## src/rtl/rvmyth_pll_pkg.sv

```systemverilog
// Shared constants for the RVMyth + PLL digital top: RV32I subset encodings, decode helpers
// and the fixed sum-of-0..9 ROM program.
package rvmyth_pll_pkg;

    localparam int ROM_DEPTH  = 16;
    localparam int DMEM_WORDS = 8;
    localparam int SYNC_STG   = 2;
    localparam int DMEM_AW    = $clog2(DMEM_WORDS);

    localparam logic [6:0] OP_REG    = 7'b0110011;
    localparam logic [6:0] OP_IMM    = 7'b0010011;
    localparam logic [6:0] OP_BRANCH = 7'b1100011;
    localparam logic [6:0] OP_STORE  = 7'b0100011;
    localparam logic [6:0] OP_LOAD   = 7'b0000011;

    localparam logic [2:0] F3_ADD  = 3'b000;
    localparam logic [2:0] F3_BEQ  = 3'b000;
    localparam logic [2:0] F3_BLT  = 3'b100;
    localparam logic [2:0] F3_WORD = 3'b010;

    typedef logic [31:0] instr_t;

    typedef enum logic [2:0] {
        K_NOP,
        K_ADD,
        K_ADDI,
        K_BLT,
        K_BEQ,
        K_SW,
        K_LW
    } op_kind_t;

    // BEQ x0,x0,0: a self-loop that parks the PC
    localparam instr_t HALT_INSN = 32'h0000_0063;

    localparam instr_t ROM_PROG [ROM_DEPTH] = '{
        32'h0000_0533,  // ADD  x10,x0,x0
        32'h0005_0733,  // ADD  x14,x10,x0
        32'h00A5_0613,  // ADDI x12,x10,10
        32'h0005_06B3,  // ADD  x13,x10,x0
        32'h00E6_8733,  // ADD  x14,x13,x14
        32'h0016_8693,  // ADDI x13,x13,1
        32'hFEC6_CCE3,  // BLT  x13,x12,-8
        32'h0007_0533,  // ADD  x10,x14,x0
        32'h00A0_2223,  // SW   x10,4(x0)
        32'h0040_2783,  // LW   x15,4(x0)
        HALT_INSN,
        HALT_INSN,
        HALT_INSN,
        HALT_INSN,
        HALT_INSN,
        HALT_INSN
    };

    function automatic logic [31:0] imm_i(input instr_t insn);
        return {{20{insn[31]}}, insn[31:20]};
    endfunction

    function automatic logic [31:0] imm_s(input instr_t insn);
        return {{20{insn[31]}}, insn[31:25], insn[11:7]};
    endfunction

    function automatic logic [31:0] imm_b(input instr_t insn);
        return {{19{insn[31]}}, insn[31], insn[7], insn[30:25], insn[11:8], 1'b0};
    endfunction

    // Anything outside the supported subset retires as a plain PC+4 no-op
    function automatic op_kind_t decode_op(input instr_t insn);
        op_kind_t kind;
        kind = K_NOP;
        case (insn[6:0])
            OP_REG:    if (insn[14:12] == F3_ADD && insn[31:25] == 7'd0) kind = K_ADD;
            OP_IMM:    if (insn[14:12] == F3_ADD) kind = K_ADDI;
            OP_BRANCH: begin
                if (insn[14:12] == F3_BEQ)      kind = K_BEQ;
                else if (insn[14:12] == F3_BLT) kind = K_BLT;
            end
            OP_STORE:  if (insn[14:12] == F3_WORD) kind = K_SW;
            OP_LOAD:   if (insn[14:12] == F3_WORD) kind = K_LW;
            default:   kind = K_NOP;
        endcase
        return kind;
    endfunction

endpackage

```

## src/rtl/rvmyth_pll_sync.sv

```systemverilog
// Brings the PLL reference into the VCO domain and raises a sticky 'started' on its first
// genuine rising edge after reset.
module rvmyth_pll_sync
    import rvmyth_pll_pkg::*;
#(
    parameter int STAGES = SYNC_STG
) (
    input  logic clk,
    input  logic rst_n,
    input  logic ref_in,
    output logic started
);

    localparam int FILL_W = $clog2(STAGES + 1);

    logic [STAGES-1:0] sync_q;
    logic [FILL_W-1:0] fill_q;
    logic              seen_low_q;
    logic              started_q;
    logic              sync_valid;
    logic              ref_s;

    // The last stage only holds a real REF sample once the chain has been filled since reset;
    // a start additionally needs a real low sample first, so REF high at release is ignored.
    assign sync_valid = (fill_q == FILL_W'(STAGES));
    assign ref_s      = sync_q[STAGES-1];

    always_ff @(posedge clk or negedge rst_n) begin
        if (!rst_n) begin
            sync_q     <= '0;
            fill_q     <= '0;
            seen_low_q <= 1'b0;
            started_q  <= 1'b0;
        end else begin
            sync_q <= {sync_q[STAGES-2:0], ref_in};
            if (!sync_valid) fill_q <= fill_q + FILL_W'(1);
            if (sync_valid && !ref_s) seen_low_q <= 1'b1;
            if (sync_valid && seen_low_q && ref_s) started_q <= 1'b1;
        end
    end

    assign started = started_q;

endmodule

```

## src/rtl/rvmyth_pll_core.sv

```systemverilog
// Digital top of the RVMyth + PLL integration: a single-cycle RV32I-subset core clocked by the
// VCO, running the ROM program and driving the DAC bus from x14.
module rvmyth_pll_core
    import rvmyth_pll_pkg::*;
(
    input  logic       VCO_IN,
    input  logic       reset,
    input  logic       EN_VCO,
    input  logic       REF,
    input  logic       VDDA,
    input  logic       VDDD,
    input  logic       VSSA,
    input  logic       VSSD,
    output logic [9:0] out
);

    logic               started;
    logic               run;
    logic [31:0]        pc;
    logic [31:0]        regs [32];
    logic [31:0]        dmem [DMEM_WORDS];

    instr_t             instr;
    op_kind_t           kind;
    logic [4:0]         rd;
    logic [4:0]         rs1;
    logic [4:0]         rs2;
    logic [31:0]        rs1_val;
    logic [31:0]        rs2_val;
    logic [31:0]        mem_addr;
    logic [DMEM_AW-1:0] mem_idx;
    logic [31:0]        pc_next;
    logic [31:0]        wr_data;
    logic               wr_en;
    logic               st_en;
    logic               unused_ok;

    rvmyth_pll_sync #(
        .STAGES (SYNC_STG)
    ) u_sync (
        .clk     (VCO_IN),
        .rst_n   (reset),
        .ref_in  (REF),
        .started (started)
    );

    assign run = EN_VCO & started;

    // Fetch beyond the 64-byte ROM window reads as halt
    assign instr = (pc[31:6] == '0) ? ROM_PROG[pc[5:2]] : HALT_INSN;
    assign kind  = decode_op(instr);
    assign rd    = instr[11:7];
    assign rs1   = instr[19:15];
    assign rs2   = instr[24:20];

    assign rs1_val  = (rs1 == 5'd0) ? '0 : regs[rs1];
    assign rs2_val  = (rs2 == 5'd0) ? '0 : regs[rs2];
    assign mem_addr = rs1_val + ((kind == K_SW) ? imm_s(instr) : imm_i(instr));
    assign mem_idx  = mem_addr[DMEM_AW+1:2];

    always_comb begin
        pc_next = pc + 32'd4;
        wr_en   = 1'b0;
        wr_data = '0;
        st_en   = 1'b0;
        case (kind)
            K_ADD: begin
                wr_en   = 1'b1;
                wr_data = rs1_val + rs2_val;
            end
            K_ADDI: begin
                wr_en   = 1'b1;
                wr_data = rs1_val + imm_i(instr);
            end
            K_BLT: begin
                if ($signed(rs1_val) < $signed(rs2_val)) pc_next = pc + imm_b(instr);
            end
            K_BEQ: begin
                if (rs1_val == rs2_val) pc_next = pc + imm_b(instr);
            end
            K_SW: begin
                st_en = 1'b1;
            end
            K_LW: begin
                wr_en   = 1'b1;
                wr_data = dmem[mem_idx];
            end
            default: begin
                pc_next = pc + 32'd4;
            end
        endcase
    end

    // Every piece of architectural state advances together, and only on run cycles
    always_ff @(posedge VCO_IN or negedge reset) begin
        if (!reset) begin
            pc <= '0;
            for (int i = 0; i < 32; i++) regs[i] <= '0;
            for (int j = 0; j < DMEM_WORDS; j++) dmem[j] <= '0;
        end else if (run) begin
            pc <= pc_next;
            if (wr_en && rd != 5'd0) regs[rd] <= wr_data;
            if (st_en) dmem[mem_idx] <= rs2_val;
        end
    end

    assign out = regs[14][9:0];

    // Supply pins are connectivity-only
    assign unused_ok = &{1'b0, VDDA, VDDD, VSSA, VSSD,
                         mem_addr[31:DMEM_AW+2], mem_addr[1:0]};

endmodule

```

## config.mk

```make
export PLATFORM = asap7
export DESIGN_NAME = rvmyth_pll_core
export DESIGN_NICKNAME = d
export VERILOG_FILES = /design/src/rtl/rvmyth_pll_pkg.sv /design/src/rtl/rvmyth_pll_sync.sv /design/src/rtl/rvmyth_pll_core.sv
export SDC_FILE = /design/constraint.sdc
export NUM_CORES = 2
export LEC_CHECK = 0
export BUFFER_PORTS_ARGS = -buffer_cell BUFx2_ASAP7_75t_R
export CAP_MARGIN = 20
export CELL_PAD_IN_SITES_DETAIL_PLACEMENT = 1
export CELL_PAD_IN_SITES_GLOBAL_PLACEMENT = 1
export CORE_MARGIN = 2.5
export CORE_UTILIZATION = 51
export CORNER = TC
export CTS_BUF_LIST = BUFx4_ASAP7_75t_R BUFx8_ASAP7_75t_R
export DETAILED_ROUTE_END_ITERATION = 8
export HOLD_SLACK_MARGIN = 15.0
export PLACE_DENSITY = 0.91
export SYNTH_ARGS = -nofsm -noshare
export SYNTH_HDL_FRONTEND = slang
export SYNTH_SLANG_ARGS = --single-unit
```

## constraint.sdc

```tcl
# times in ps, capacitances in fF
create_clock -name VCO_IN -period 769 [get_ports VCO_IN]
set_clock_uncertainty 15 [all_clocks]
set_input_delay 38.45 -clock VCO_IN [delete_from_list [all_inputs] [get_ports VCO_IN]]
set_output_delay 38.45 -clock VCO_IN [all_outputs]
set_load 2 [all_outputs]
```

==> reports/results.ini <==
[outcome]
status=complete, no violations

[route]
vias=18857
drt-vias-per-instance=9.63
post_drt_wl_per_cell_um=3.50
ant_nets=0
firstDrtPassIters=4
drc=0
first_iter_violations=604
routed_wl_um=6860

[clocking]
cts_buffers=17
htree_levels=4
ctsResizeCount=0
cts_buffer_depth=2
clk_latency_ps=91
clk_pin_slew_ps=24
cts_setup_buffers=0
root_buffer=BUFx4
clock_sinks=162
cts_tree=built

[die]
pin_count=18
die-area_um2=668
core_um2=427
die_h_um=25.8
start_util_pct=51.9
die_w_um=25.8
rows=76

[synthesis]
ys_seq_elements=162
yosysTopAreaCellShare_pct=27.7
synthCells=1698
synth_comb_area_leader=compound AO/OA/AOI/OAI gates
synthFlopType=DFFASRHQNx1
synth_fa_ha_area_share_pct=1.58
synthArstFlopShare_pct=100
syn_avg_cell_area_um2=0.130
yosysTopAreaCell=DFFASRHQNx1
syn-cell-area_um2=221
seq_area_frac_synth_pct=27.7
synth.area.top_cells=DFFASRHQNx1, OA21x2, AOI21x1
synth_warnings=1
synthXorXnorAreaFrac_pct=3.11
synth_compound_area_share_pct=31.8
synth-simple-area-share_pct=28.0
ys_types=48

[grt]
grt_busiest_layer=M3
grt_use_m4_pct=3.71
track_usage_pct=11.9
grt_pass1_wl_um=10000
m3_usage_pct=25.2
grt_pass1_vias=17145
grt_max_degree=82
grt_remaining_overflow=0
use_m2_pct=25.1

[critical_path]
critPathLaunchType=flop
required_ps=835
path_max_fanout=49
end_kind=flop
r2r_slack_ps=33
critical_path_class=flop to flop
worst_ep_arrival_time_ps=802

[place]
dp_hpwl_um=4550
gp_congestion=0.636
placed_area_um2=226
placedCellCount=1912
port_buffers=13

[sta]
fin_crit_ps=736
maxSlewViolCount=0
hold_viol=0
max_freq_mhz=1360
tns_ps=0
relSlewSlack_pct=25.5
worst_pin_slew_ps=238
rsz0062_at_grt=false
setup_violations=0
fin_crit_sh_pct=95.7
fin_hold_ws_ps=26.1

[pwr]
power_leakage_uw=0.194
vdd_drop_max_v=0.00272
power_density_nw_per_um2=6670
p_total_uw=1550

[final_layout]
drive_above_1_share_pct=31.3
most-common-layout-cells=DFFASRHQNx1, TIEHIx1, OA21x2
fin_nets=1805
n_antenna_cell=0
finalInstanceArea_um2=232
fin_cells=1959
area_delta_synth_final_pct=4.97

[job]
max_cap_viol_count=0

[min_path]
hp-class=input port to asynchronous set/reset pin

Yosys cell counts (all sizes together) (40+ instances only):
master and number:
BUF 165, OA21 118, OR5 40, NOR2 73, OR3 83, NAND2 104
INV 92, AND3 80, OA22 48, DFFASRHQN 162, AO21 99, AND2 117
AND4 54, AOI21 90
critical path, stage by stage, from the launching register on:
cell         delay, ps
DFFASRHQNx1         90
BUFx6f              52
INVx1               57
OR4x1               67
OA222x2             57
AOI221x1            51
AND3x1              54
OR4x1               44
OA211x2             39
OA21x2              37
AO21x1              37
OAI21x1             40
NOR3x1              24
AO221x1             38
registers in the layout, indices dropped and copies added, names as in the netlist:
register,cells
u_sync.started,1
u_sync.seen_low_q,1
u_sync.fill_q,2
out,10
u_sync.sync_q,2
dmem,23
regs,118
pc,5
power by group:
group          internal (µW)  switching (µW)  leakage [µW]
clock network           86.4             119       0.00618
registers                409             114        0.0300
logic                    347             475         0.158
layout make-up:
class / instances / area [µm²]
multi-input combinational: 1278 / 143
timing repair buffer: 81 / 7.29
fill: 2944 / 194
inverter: 92 / 4.05
sequential: 162 / 61.4
tie: 162 / 7.09
tap: 152 / 4.43
clock inverter: 15 / 2.54
clock buffer: 17 / 2.90
path summary, 6_finish.rpt:
kind | from | end | depth (start not counted)
setup / recovery | pc[3]$_DFFE_PN0P_ | regs[636]$_DFFE_PN0P_ | 13
hold / removal | reset | regs[570]$_DFFE_PN0P_ | 6
setup reg to reg | pc[3]$_DFFE_PN0P_ | regs[636]$_DFFE_PN0P_ | 13
hold reg to reg | u_sync.sync_q[0]$_DFF_PN0_ | u_sync.sync_q[1]$_DFF_PN0_ | 1
max in group asynchronous | reset | regs[683]$_DFFE_PN0P_ | 6
min in group VCO_IN | EN_VCO | pc[3]$_DFFE_PN0P_ | 6
routing by layer:
metal | part of all wire [%] | routed length (µm)
M2 | 29 | 1990
M3 | 50 | 3460
M4 | 16 | 1120
M5 | 4.2 | 290
M6 | 0.087 | 6
M7 | 0 | 0
logic make-up (layout without fill, tap and decap cells):
group,count (synthesis),in the layout
DFF,162,162
buffers and inverters,257,205
other,1,162
and+or+nand+nor,651,651
xor gates and xnor gates,43,43
AOI/OAI and AO/OA,559,559
adders and majority gates,25,25
through the flow:
step | utilization, % | setup WS (ps)
final | 54.5 | 33.4
after global routing | 54.5 | 36.5
after CTS | 54.5 | 66.0
after detailed placement | 53.0 | 69.2
after global placement | 53.0 | 80.6
after floorplan | - | 192
repair_timing:
item,in CTS,in global routing
hold buffers,14,1
hold endpoints to repair,45,9
endpoints found under the setup margin,0,0
Power figures use the tool's default switching activity.
